### src/rtl/riscv_pkg.sv
// Shared definitions for the RISC-V fetch front end: NOP encoding, fetch FSM
// state encoding and default reset/trap vectors.
package riscv_pkg;

   localparam logic [31:0] NOP_INSTR    = 32'h0000_0013;
   localparam logic [31:0] RESET_PC_DEF = 32'h0000_0000;
   localparam logic [31:0] TRAP_PC_DEF  = 32'h0000_0100;

   typedef enum logic [1:0] {
      ARRANQUE = 2'd0,
      PEDIR    = 2'd1,
      ESPERA   = 2'd2,
      DESCARTE = 2'd3
   } estado_e;

   function automatic logic [31:0] alinear(input logic [31:0] dir);
      return {dir[31:2], 2'b00};
   endfunction

endpackage

### src/rtl/buffer_salto_instr.sv
// One-entry skid buffer holding a fetched word and its address while decode
// is stalled; flush discards the entry on a redirect.
module buffer_salto_instr
   import riscv_pkg::*;
(
   input  logic        clk_i,
   input  logic        rst_i,
   input  logic        load_i,
   input  logic        unload_i,
   input  logic        flush_i,
   input  logic [31:0] data_i,
   input  logic [31:0] pc_i,
   output logic [31:0] data_o,
   output logic [31:0] pc_o,
   output logic        full_o
);

   logic        full_q;
   logic [31:0] data_q;
   logic [31:0] pc_q;

   always_ff @(posedge clk_i) begin
      if (rst_i || flush_i) begin
         full_q <= 1'b0;
      end else if (load_i) begin
         full_q <= 1'b1;
      end else if (unload_i) begin
         full_q <= 1'b0;
      end

      if (rst_i) begin
         data_q <= NOP_INSTR;
         pc_q   <= '0;
      end else if (load_i) begin
         data_q <= data_i;
         pc_q   <= pc_i;
      end
   end

   assign data_o = data_q;
   assign pc_o   = pc_q;
   assign full_o = full_q;

endmodule

### src/rtl/etapa_busqueda_pc.sv
// PC register and instruction-fetch front end with req/ack memory handshake,
// valid/stall decode handshake and skid buffer. Optional macro: PC_ALIGN_CHECK_EN.
module etapa_busqueda_pc
   import riscv_pkg::*;
#(
   parameter logic [31:0] RESET_PC = RESET_PC_DEF,
   parameter logic [31:0] TRAP_PC  = TRAP_PC_DEF
)(
   input  logic        CLK,
   input  logic        RST,
   output logic [31:0] PC,
   input  logic [31:0] PC4,
   input  logic        SALTO,
   input  logic [31:0] DIR_SALTO,
   output logic        IMEM_REQ,
   output logic [31:0] IMEM_ADDR,
   input  logic        IMEM_ACK,
   input  logic [31:0] IMEM_DATA,
   output logic [31:0] INSTR,
   output logic [31:0] INSTR_PC,
   output logic        INSTR_VALID,
   input  logic        STALL,
   output logic        ERR_ALIGN
);

   estado_e     estado_q;
   logic [31:0] pc_q, addr_q, instr_q, ipc_q;
   logic        req_q, valid_q, err_q;

   logic        skid_full;
   logic [31:0] skid_data, skid_pc;

   logic [31:0] tgt_d;
   logic        mis_d;
   logic        acepta, libre, skid_load, skid_unload;

`ifdef PC_ALIGN_CHECK_EN
   assign mis_d = |DIR_SALTO[1:0];
   assign tgt_d = mis_d ? TRAP_PC : DIR_SALTO;
`else
   logic unused_trap;
   assign mis_d       = 1'b0;
   assign tgt_d       = alinear(DIR_SALTO);
   assign unused_trap = ^{TRAP_PC, DIR_SALTO[1:0]};
`endif

   // Acks only count in PEDIR; DESCARTE acks are dropped.
   assign acepta      = (estado_q == PEDIR) && IMEM_ACK;
   assign libre       = !valid_q || !STALL;
   assign skid_load   = !RST && !SALTO && acepta && !libre;
   assign skid_unload = !RST && !SALTO && libre && skid_full;

   buffer_salto_instr u_skid (
      .clk_i    (CLK),
      .rst_i    (RST),
      .load_i   (skid_load),
      .unload_i (skid_unload),
      .flush_i  (SALTO),
      .data_i   (IMEM_DATA),
      .pc_i     (addr_q),
      .data_o   (skid_data),
      .pc_o     (skid_pc),
      .full_o   (skid_full)
   );

   always_ff @(posedge CLK) begin
      if (RST) begin
         estado_q <= ARRANQUE;
         pc_q     <= RESET_PC;
         addr_q   <= RESET_PC;
         req_q    <= 1'b0;
         instr_q  <= NOP_INSTR;
         ipc_q    <= RESET_PC;
         valid_q  <= 1'b0;
         err_q    <= 1'b0;
      end else begin
         err_q <= SALTO && mis_d;
         if (SALTO) begin
            pc_q    <= tgt_d;
            valid_q <= 1'b0;
            req_q   <= 1'b1;
            // A request still in flight must complete before the new address goes out.
            if ((estado_q == PEDIR || estado_q == DESCARTE) && !IMEM_ACK) begin
               estado_q <= DESCARTE;
            end else begin
               estado_q <= PEDIR;
               addr_q   <= tgt_d;
            end
         end else begin
            if (libre) begin
               if (skid_full) begin
                  instr_q <= skid_data;
                  ipc_q   <= skid_pc;
                  valid_q <= 1'b1;
               end else if (acepta) begin
                  instr_q <= IMEM_DATA;
                  ipc_q   <= addr_q;
                  valid_q <= 1'b1;
               end else begin
                  valid_q <= 1'b0;
               end
            end

            case (estado_q)
               ARRANQUE: begin
                  estado_q <= PEDIR;
                  req_q    <= 1'b1;
                  addr_q   <= pc_q;
               end
               PEDIR: begin
                  if (IMEM_ACK) begin
                     pc_q     <= PC4;
                     addr_q   <= PC4;
                     req_q    <= !skid_load;
                     estado_q <= skid_load ? ESPERA : PEDIR;
                  end
               end
               ESPERA: begin
                  if (!STALL) begin
                     estado_q <= PEDIR;
                     req_q    <= 1'b1;
                  end
               end
               DESCARTE: begin
                  if (IMEM_ACK) begin
                     estado_q <= PEDIR;
                     addr_q   <= pc_q;
                  end
               end
               default: estado_q <= ARRANQUE;
            endcase
         end
      end
   end

   assign PC          = pc_q;
   assign IMEM_REQ    = req_q;
   assign IMEM_ADDR   = addr_q;
   assign INSTR       = instr_q;
   assign INSTR_PC    = ipc_q;
   assign INSTR_VALID = valid_q;
   assign ERR_ALIGN   = err_q;

endmodule

### config.mk
export PLATFORM = ihp-sg13g2
export DESIGN_NAME = etapa_busqueda_pc
export DESIGN_NICKNAME = d
export VERILOG_FILES = /design/src/rtl/riscv_pkg.sv /design/src/rtl/buffer_salto_instr.sv /design/src/rtl/etapa_busqueda_pc.sv
export SDC_FILE = /design/constraint.sdc
export NUM_CORES = 1
export LEC_CHECK = 0
export BUFFER_PORTS_ARGS = -buffer_cell sg13g2_buf_2
export CORE_MARGIN = 25
export CORE_UTILIZATION = 55
export DETAILED_ROUTE_END_ITERATION = 12
export PLACE_DENSITY_LB_ADDON = 0.08
export SYNTH_ARGS = -nofsm -noshare
export SYNTH_HDL_FRONTEND = slang
export SYNTH_SLANG_ARGS = --single-unit
### constraint.sdc
create_clock -name CLK -period 2.6 [get_ports CLK]
set_input_delay 0.26 -clock CLK [delete_from_list [all_inputs] [get_ports CLK]]
set_output_delay 0.26 -clock CLK [all_outputs]
set_load 0.01 [all_outputs]
==> results of run 1 <==
[routing by layer]
| layer | share of wire | routed length, um |
|---|---|---|
| Metal3 | 0.43 | 18830 |
| Metal2 | 0.54 | 23290 |
| Metal5 | 0.00028 | 12 |
| Metal4 | 0.029 | 1245 |
[metrics by stage]
| step | total power (W) | utilization | std cells | area [um^2] | setup WS [ns] |
|---|---|---|---|---|---|
| floorplan | 0.004623 | - | 1261 | 20100 | 1.364 |
| global placement | 0.004866 | 0.6639 | 1520 | 22090 | 0.7592 |
| detailed placement | 0.004879 | 0.6639 | 1520 | 22090 | 0.7106 |
| CTS | 0.007634 | 0.7100 | 1574 | 23620 | 0.8293 |
| global route | 0.007834 | 0.7100 | 1574 | 23620 | 0.6214 |
| finish | 0.007614 | 0.7100 | 1574 | 23620 | 0.8251 |
[registers in the layout, summed over array words and instances (netlist names), 2 cells and up]
signal	cells
INSTR	32
u_skid.data_o	32
PC	32
estado_q	2
INSTR_PC	32
u_skid.pc_o	32
IMEM_ADDR	32
[synth_stat cells, drive strengths merged]
library cell,count,area share
dfrbpq,197,0.52
nand2,157,0.072
nor2,129,0.050
buf,104,0.059
nor3,98,0.048
a21oi,96,0.062
mux2,67,0.065
a22oi,41,0.024
and2,34,0.017
a221oi,33,0.026
nor2b,33,0.016
a21o,32,0.022
o21ai,25,0.012
or2,5,0.0024
nand2b,3,0.0017
nand3b,3,0.0020
inv,2,0.00058
nor4,2,0.0017
and3,1,0.00068
or4,1,0.00078
tiehi,1,0.00039
tielo,1,0.00039
[path summary, 6_finish.rpt]
| path | start | end | slack (ns) | depth (start not counted) |
|---|---|---|---|---|
| min | IMEM_DATA[10] | u_skid.data_o[10] | 0.05 | 3 |
| max reg2reg | estado_q[1] | INSTR[20] | 0.83 | 8 |
| max | estado_q[1] | INSTR[20] | 0.83 | 8 |
| min reg2reg | u_skid.pc_o[26] | u_skid.pc_o[26] | 0.30 | 2 |
[tightest hold or removal path: stages]
cell	delay, ns
buf_2	0.06
nand2_2	0.03
a21oi_2	0.04
[kinds of logic after synthesis]
family | after synthesis | synth area share
AND/OR/NAND/NOR | 466 | 0.2122
AO/OA/AOI/OAI | 227 | 0.1455
flip-flops | 197 | 0.5168
buffers and inverters | 106 | 0.05966
multiplexers | 67 | 0.06510
other | 2 | 0.0007773
[where the power goes]
| group | switching (W) | internal [W] |
|---|---|---|
| clock | 0.000933 | 0.00183 |
| sequential | 0.0000627 | 0.00423 |
| combinational | 0.000322 | 0.000231 |
[cell type report]
type,count,area (um^2),area share
Clock buffer,49,1504,0.06368
Multi-Input combinational cell,760,7896,0.3343
Inverter,2,10.89,0.0004609
Tie cell,198,1437,0.06084
Timing Repair Buffer,363,3094,0.1310
Sequential cell,197,9651,0.4086
Clock inverter,5,27.22,0.001152
==> results_dict.tcl, run 1 <==
set metrics [dict create \
    grt_max_degree 17 \
    fillers 1585 \
    hold_path.class "in -> reg" \
    nNetsFinal 1672 \
    crit_path_max_incr_delay_ns 0.23 \
    core_area_mm2 0.03327 \
    timing.final.crit_share 0.6827 \
    die_area_mm2 0.05488 \
    cts.sinks 197 \
    numCtsBuffers 49 \
    finClkSkew_ns 0.01294 \
    synthCells 1065 \
    rsz0062_at_grt "false" \
    use_metal3 0.1606 \
    crit_path_max_fanout 8 \
    ant_nets 0 \
    metal2_usage 0.2646 \
    postCtsHoldBufs 0 \
    final_common_cell "buf_2" \
    postCtsSetupBuffers 0 \
    grt_use_metal4 0 \
    track_usage 0.1035 \
    area_growth_pct 26.47 \
    cp_num_buf_inv 4 \
    crit_required_ns 2.84 \
    hold_viol_final 0 \
    setup_viol 0 \
    max_freq_ghz 0.5634 \
    status "finished, violations left" \
    cts_resized 0 \
    ys_seq_elements 197 \
    start_util 0.5614 \
    rows 48 \
    clk_latency_ns 0.38 \
    path_clk_slew_ns 0.03 \
    antenna-diode-count 0 \
    drcViolationCount 0 \
    worst_pin_slew_ns 0.5548 \
    worst_ep_arrival_time_ns 2.01 \
    grt_remaining_overflow 0 \
    drt_iter0_drc 625 \
    wl_um 43380 \
    worstSetupEndpointType "flop" \
    failed_checks "max-fanout violations" \
    grt_pass1_wl_um 65450 \
    cp_top_family "buffers and inverters" \
    viasPerCell 5.642 \
    p_leak_nw 739.7 \
    post_drt_wl_per_cell_um 27.56 \
    gp_congestion 0.5470 \
    max_slew_margin 0.7787 \
    grt_antenna_before_repair 0 \
    yosys_warnings 1 \
    critical_path.cell_chain "nand3b_1 > buf_1 > a21oi_1 > buf_1 > buf_1 > buf_1 > nor2_1 > nor3_1" \
    die_h_um 234.3 \
    grt_pass1_vias 9141 \
    yosysSeqAreaShare 0.5168 \
    vias 8880 \
    irDropWorstVdd_mv 5.604 \
    worstSetupPathType "reg -> reg" \
    portBuffers 228 \
    htreeDepth 5 \
    finalCriticalPeriod_ns 1.775 \
    final_layout_size_suffix_gt1_frac 0.2522 \
    taps 0 \
    cts_tree "built" \
    cp_common_cell "buf_1" \
    grt_busiest_layer "Metal2" \
    clk_path_buf_depth 3 \
    synth.distinct_cells 31 \
    whs_ns 0.05116 \
    die_x_um 234.3 \
    timing.critical_path.slowest_stage_cell "nand3b_1" \
    tns_ns 0 \
    ioPinCount 232 \
    cts_root_buffer "buf_8" \
    synth.avg_cell_area_um2 17.54 \
    startpoint_type "flop" \
    netlist_area_mm2 0.01868 \
    maxCapViolations 0 \
    firstDrtPassIters 5 \
    slew_viol_final 0 \
    powerDensity_mw_per_mm2 322.4 \
    hpwl_um 34640 \
    layout_common_cells "231 x buf_2, 197 x dfrbpq_1, 197 x tiehi" \
    drv_fanout 1 \
]
No activity file was read; power rests on OpenSTA's default activity.
==> run 2: changes to the inputs <==
- clock period: 2.6 -> 1.8 ns (I/O delays scaled with it)
==> results_dict.tcl, run 2 (synthesis results as in run 1) <==
set metrics [dict create \
    slew_viol_final 0 \
    track_usage 0.1057 \
    worst_ep_arrival_time_ns 1.74 \
    nNetsFinal 1746 \
    timing.final.crit_share 0.8340 \
    cp_num_cells 6 \
    cp-startpoint "estado_q[1]" \
    final_layout_size_suffix_gt1_frac 0.2451 \
    max_freq_ghz 0.6661 \
    grt_max_degree 17 \
    grt_pass1_wl_um 67430 \
    portBuffers 228 \
    p_sw_w 0.001912 \
    layout_common_cells "239 x buf_2, 197 x dfrbpq_1, 197 x tiehi" \
    crit_required_ns 2.04 \
    numCtsBuffers 49 \
    worstSetupPathType "reg -> reg" \
    post_drt_wl_per_cell_um 26.84 \
    antenna-diode-count 0 \
    start_util 0.5614 \
    ioPinCount 232 \
    drv_fanout 1 \
    p_seq_frac 0.560 \
    firstDrtPassIters 5 \
    cp_common_cell "buf_1" \
    ant_nets 0 \
    die_x_um 234.3 \
    hold_viol_final 0 \
    tns_ns 0 \
    path_clk_slew_ns 0.03 \
    reg2reg_from "estado_q[1]" \
    core_area_mm2 0.03327 \
    finClkSkew_ns 0.006142 \
    reg2reg_depth 6 \
    viasPerCell 5.550 \
    clk_latency_ns 0.37 \
    grt_pass1_vias 9575 \
    rsz0062_at_grt "false" \
    finalCriticalPeriod_ns 1.501 \
    gp_congestion 0.5548 \
    wl_um 44240 \
    powerDensity_mw_per_mm2 448.6 \
    critical_path.cell_chain "nand3b_1 > a21oi_1 > buf_1 > buf_1 > nor2_1 > nor3_1" \
    cts.sinks 197 \
    hpwl_um 34550 \
    rows 48 \
    die_area_mm2 0.05488 \
    startpoint_type "flop" \
    clk_path_buf_depth 3 \
    timing.critical_path.slowest_stage_cell "nand3b_1" \
    fin_util 0.7424 \
    cts_resized 0 \
    grt_antenna_before_repair 0 \
    maxCapViolations 0 \
    cts_tree "built" \
    cp-endpoint "INSTR[13]" \
    worst_pin_slew_ns 0.5681 \
    area_growth_pct 32.25 \
    hold_path.class "in -> reg" \
    cts_root_buffer "buf_8" \
    clkPwrFrac 0.360 \
    taps 0 \
    drt_iter0_drc 549 \
    worstSetupEndpointType "flop" \
    cp_num_buf_inv 2 \
    whs_ns 0.03008 \
    status "finished, violations left" \
    comb_power_share 0.080 \
    failed_checks "max-fanout violations" \
    setup_viol 0 \
    max_slew_margin 0.7734 \
    cp_top_family "simple AND/OR/NAND/NOR gates" \
    p_int_w 0.009167 \
    final_common_cell "buf_2" \
    htreeDepth 5 \
    postCtsHoldBufs 60 \
    irDropWorstVdd_mv 5.863 \
    drcViolationCount 0 \
    die_h_um 234.3 \
    switching_share 0.1726 \
    grt_remaining_overflow 0 \
    rrSetupSlack_ns 0.30 \
    crit_path_max_fanout 8 \
    vias 9147 \
    r2r-end "INSTR[13]" \
    p_leak_nw 698.3 \
    crit_path_max_incr_delay_ns 0.27 \
    postCtsSetupBuffers 0 \
]
==> run 2: changes by cell type in the layout (fill, tap and decap cells not counted), sizes merged <==
cell,before,now
buf,412,426
dlygate4sd3,0,60
==> run 2: worst min-delay path: cells and delay by family <==
family	cells	cell delay (ns)
AND/OR/NAND/NOR	1	0.04
buffers and inverters	1	0.06
AO/OA/AOI/OAI	1	0.08
==> run 2: stage by stage <==
step | worst slack [ns] | total power, W | cells | area (um^2)
after floorplan | 0.6300 | 0.006678 | 1261 | 20100
after global routing | 0.08982 | 0.01141 | 1648 | 24700
after detailed placement | 0.2767 | 0.007052 | 1534 | 22190
final | 0.2987 | 0.01108 | 1648 | 24700
after CTS | 0.2784 | 0.01111 | 1648 | 24700
after global placement | 0.2859 | 0.007036 | 1534 | 22190
==> run 2: worst min path at each step <==
stage                                   end  slack (ns)  cells after the start              from
after floorplan            u_skid.data_o[2]        0.28                      2  u_skid.data_o[2]
after global placement      u_skid.pc_o[24]        0.29                      2   u_skid.pc_o[24]
after detailed placement    u_skid.pc_o[24]        0.29                      2   u_skid.pc_o[24]
after CTS                 u_skid.data_o[31]       0.003                      3     IMEM_DATA[31]
after global routing      u_skid.data_o[31]       0.004                      3     IMEM_DATA[31]
final                     u_skid.data_o[31]        0.03                      3     IMEM_DATA[31]
==> run 2: layout make-up <==
class | instances | area [um^2]
multi-input combinational | 760 | 7896
sequential | 197 | 9651
timing repair buffer | 437 | 4173
tie | 198 | 1437
clock buffer | 49 | 1504
fill | 1491 | 8569
inverter | 2 | 10.89
clock inverter | 5 | 27.22
==> run 2: metal layers <==
layer | wire length [um] | global-route usage | share of wire | vias up
Metal3 | 19100 | 0.1629 | 0.43 | 236
Metal1 | - | - | - | 4809
Metal4 | 1486 | 0.001195 | 0.034 | 4
Metal5 | 29 | 0 | 0.00066 | -
Metal2 | 23620 | 0.2703 | 0.53 | 4098
==> run 2: power by group through the flow <==
stage               Combinational (W)  Clock (W)  Sequential (W)
floorplan                    0.000414          0         0.00626
global placement             0.000785          0         0.00625
detailed placement           0.000796          0         0.00626
CTS                          0.000883    0.00402         0.00620
global route                 0.000978    0.00421         0.00622
finish                       0.000888    0.00399         0.00621
==> run 3: changes to the inputs <==
- ABC_AREA: default -> 1
- CORE_UTILIZATION: 55 -> 51
- clock period: 1.8 -> 1.35 ns (I/O delays scaled with it)
==> results_dict.tcl, run 3 <==
set metrics [dict create \
    status "finished, violations left" \
    failed_checks "max-fanout violations" \
    max_slew_margin 0.9039 \
    gp_congestion 0.5436 \
    finClkSkew_ns 0.006110 \
    ant_nets 0 \
    grt_remaining_overflow 0 \
    area_growth_pct 26.97 \
    firstDrtPassIters 4 \
    irDropWorstVdd_mv 41.44 \
    htreeDepth 5 \
    synthFlopType "dfrbpq_1" \
    reg2reg_from "estado_q[1]" \
    hold_path.class "in -> reg" \
    p_leak_nw 982.7 \
    total_power_w 0.01507 \
    start_util 0.5242 \
    die_x_um 251.6 \
    grt_max_degree 17 \
    startpoint_type "flop" \
    final_area_mm2 0.02631 \
    taps 0 \
    metal3_wirelength_um 22680 \
    synth.avg_cell_area_um2 14.82 \
    layout_common_cells "269 x nand2_1, 256 x buf_2, 219 x nor2_1" \
    post_drt_wl_per_cell_um 23.56 \
    slew_viol_final 0 \
    wl_metal4_um 809 \
    cts_root_buffer "buf_8" \
    final_common_cell "nand2_1" \
    core_area_mm2 0.03953 \
    worstSetupEndpointType "flop" \
    maxCapViolations 0 \
    yosysSeqAreaShare 0.4657 \
    clk_latency_ns 0.37 \
    wirelength_metal2_um 23240 \
    portBuffers 228 \
    numCtsBuffers 49 \
    worstHoldStart "RST" \
    die_area_mm2 0.06329 \
    synth.distinct_cells 24 \
    drv_fanout 1 \
    max_freq_ghz 0.7864 \
    synthCells 1398 \
    grt_pass1_wl_um 71300 \
    worst_ep_arrival_time_ns 1.50 \
    hpwl_um 37930 \
    synthTopCellsByArea "dfrbpq_1 47%, nand2_1 9.5%, nor2_1 7.7%, nor2_2 6.5%, nand3_1 5.8%" \
    top_layer_used "Metal4" \
    yosys_warnings 1 \
    hold_end "PC[1]" \
    crit_required_ns 1.58 \
    vias 10153 \
    antenna-diode-count 0 \
    ys_seq_elements 197 \
    synth_top_area_share 0.4657 \
    grt_pass1_vias 10753 \
    min_path_cells 4 \
    cts.sinks 197 \
    setup_viol 0 \
    worstSetupPathType "reg -> reg" \
    synth_common_cells "270 x nand2_1, 219 x nor2_1, 197 x dfrbpq_1" \
    grt_antenna_before_repair 0 \
    wl_um 46730 \
    worst_pin_slew_ns 0.2409 \
    viasPerCell 5.120 \
    final_layout_size_suffix_gt1_frac 0.2557 \
    drt_iter0_drc 529 \
    track_usage 0.09779 \
    drcViolationCount 0 \
    yosys.area.top_type "dfrbpq_1" \
    finalCriticalPeriod_ns 1.272 \
    cp-startpoint "estado_q[1]" \
    rsz0062_at_grt "false" \
    tns_ns 0 \
    yosysMostFrequentCell "nand2_1" \
    clk_path_buf_depth 3 \
    crit_path_max_fanout 8 \
    netlist_area_mm2 0.02072 \
    placed_area_mm2 0.02419 \
    reg2reg_depth 9 \
    powerDensity_mw_per_mm2 572.6 \
    r2r-end "u_skid.data_o[14]" \
    die_h_um 251.6 \
    cts_tree "built" \
    ioPinCount 232 \
    nNetsFinal 2081 \
    path_clk_slew_ns 0.03 \
    timing.final.crit_share 0.9419 \
    hold_viol_final 0 \
    rows 52 \
    rrSetupSlack_ns 0.08 \
]
[run 3: cell type report]
cell class | instances | area (um^2)
fillers | 2030 | 13220
flip-flops and latches | 197 | 9651
multi-input cells | 1042 | 9146
repair buffers | 443 | 4249
clock buffers | 49 | 1504
tie cells | 198 | 1437
inverters | 49 | 299.4
clock inverters | 5 | 27.22
[run 3: critical path, cell delays in order (launching register included)]
cell and delay, ns:
dfrbpq_1 0.21, inv_2 0.05, nand3_1 0.21, inv_2 0.07
nand2_1 0.07, buf_4 0.11, inv_8 0.05, buf_1 0.16
nor2_1 0.07, nor3_1 0.12
[run 3: per-layer routing]
metal	up-vias	GRT usage
Metal5	-	0
Metal1	5553	-
Metal3	130	0.1721
Metal4	0	0
Metal2	4470	0.2238
[run 3: power breakdown]
part | switching, W | total [W] | internal (W)
sequential | 0.000121 | 0.00828 | 0.00816
combinational | 0.000800 | 0.00143 | 0.000631
clock | 0.00183 | 0.00536 | 0.00353
[run 3: through the flow]
stage | setup slack (ns) | utilization | cells | hold WS [ns]
after global routing | 0.004826 | 0.6656 | 1983 | 0.01248
after global placement | 0.08644 | 0.6120 | 1894 | 0.2841
after detailed placement | 0.05929 | 0.6120 | 1894 | 0.2972
after floorplan | 0.3442 | - | 1594 | 0.2521
final | 0.07844 | 0.6656 | 1983 | 0.03453
after CTS | 0.04214 | 0.6652 | 1983 | 0.002846
[run 3: worst max path at each step]
stage | to | slack (ns)
after floorplan | u_skid.pc_o[10] | 0.34
after global placement | IMEM_ADDR[19] | 0.09
after detailed placement | IMEM_ADDR[14] | 0.06
after CTS | IMEM_ADDR[29] | 0.04
after global routing | IMEM_ADDR[29] | 0.005
final | u_skid.data_o[14] | 0.08
[run 3: cells by family (layout without fill, tap and decap cells)]
| kind of cell | count (synthesis) | in the layout | share of synthesized area |
|---|---|---|---|
| buf+inv | 157 | 546 | 0.09245 |
| simple gates | 935 | 935 | 0.3943 |
| other cells | 2 | 198 | 0.0007004 |
| compound gates | 107 | 107 | 0.04684 |
| flops | 197 | 197 | 0.4657 |
[run 3: timing repair]
action,in CTS,in global routing
setup endpoints to repair,0,26
gates resized for setup,0,7
endpoints found under the hold margin,35,0
setup buffers,0,0
hold buffers,35,0
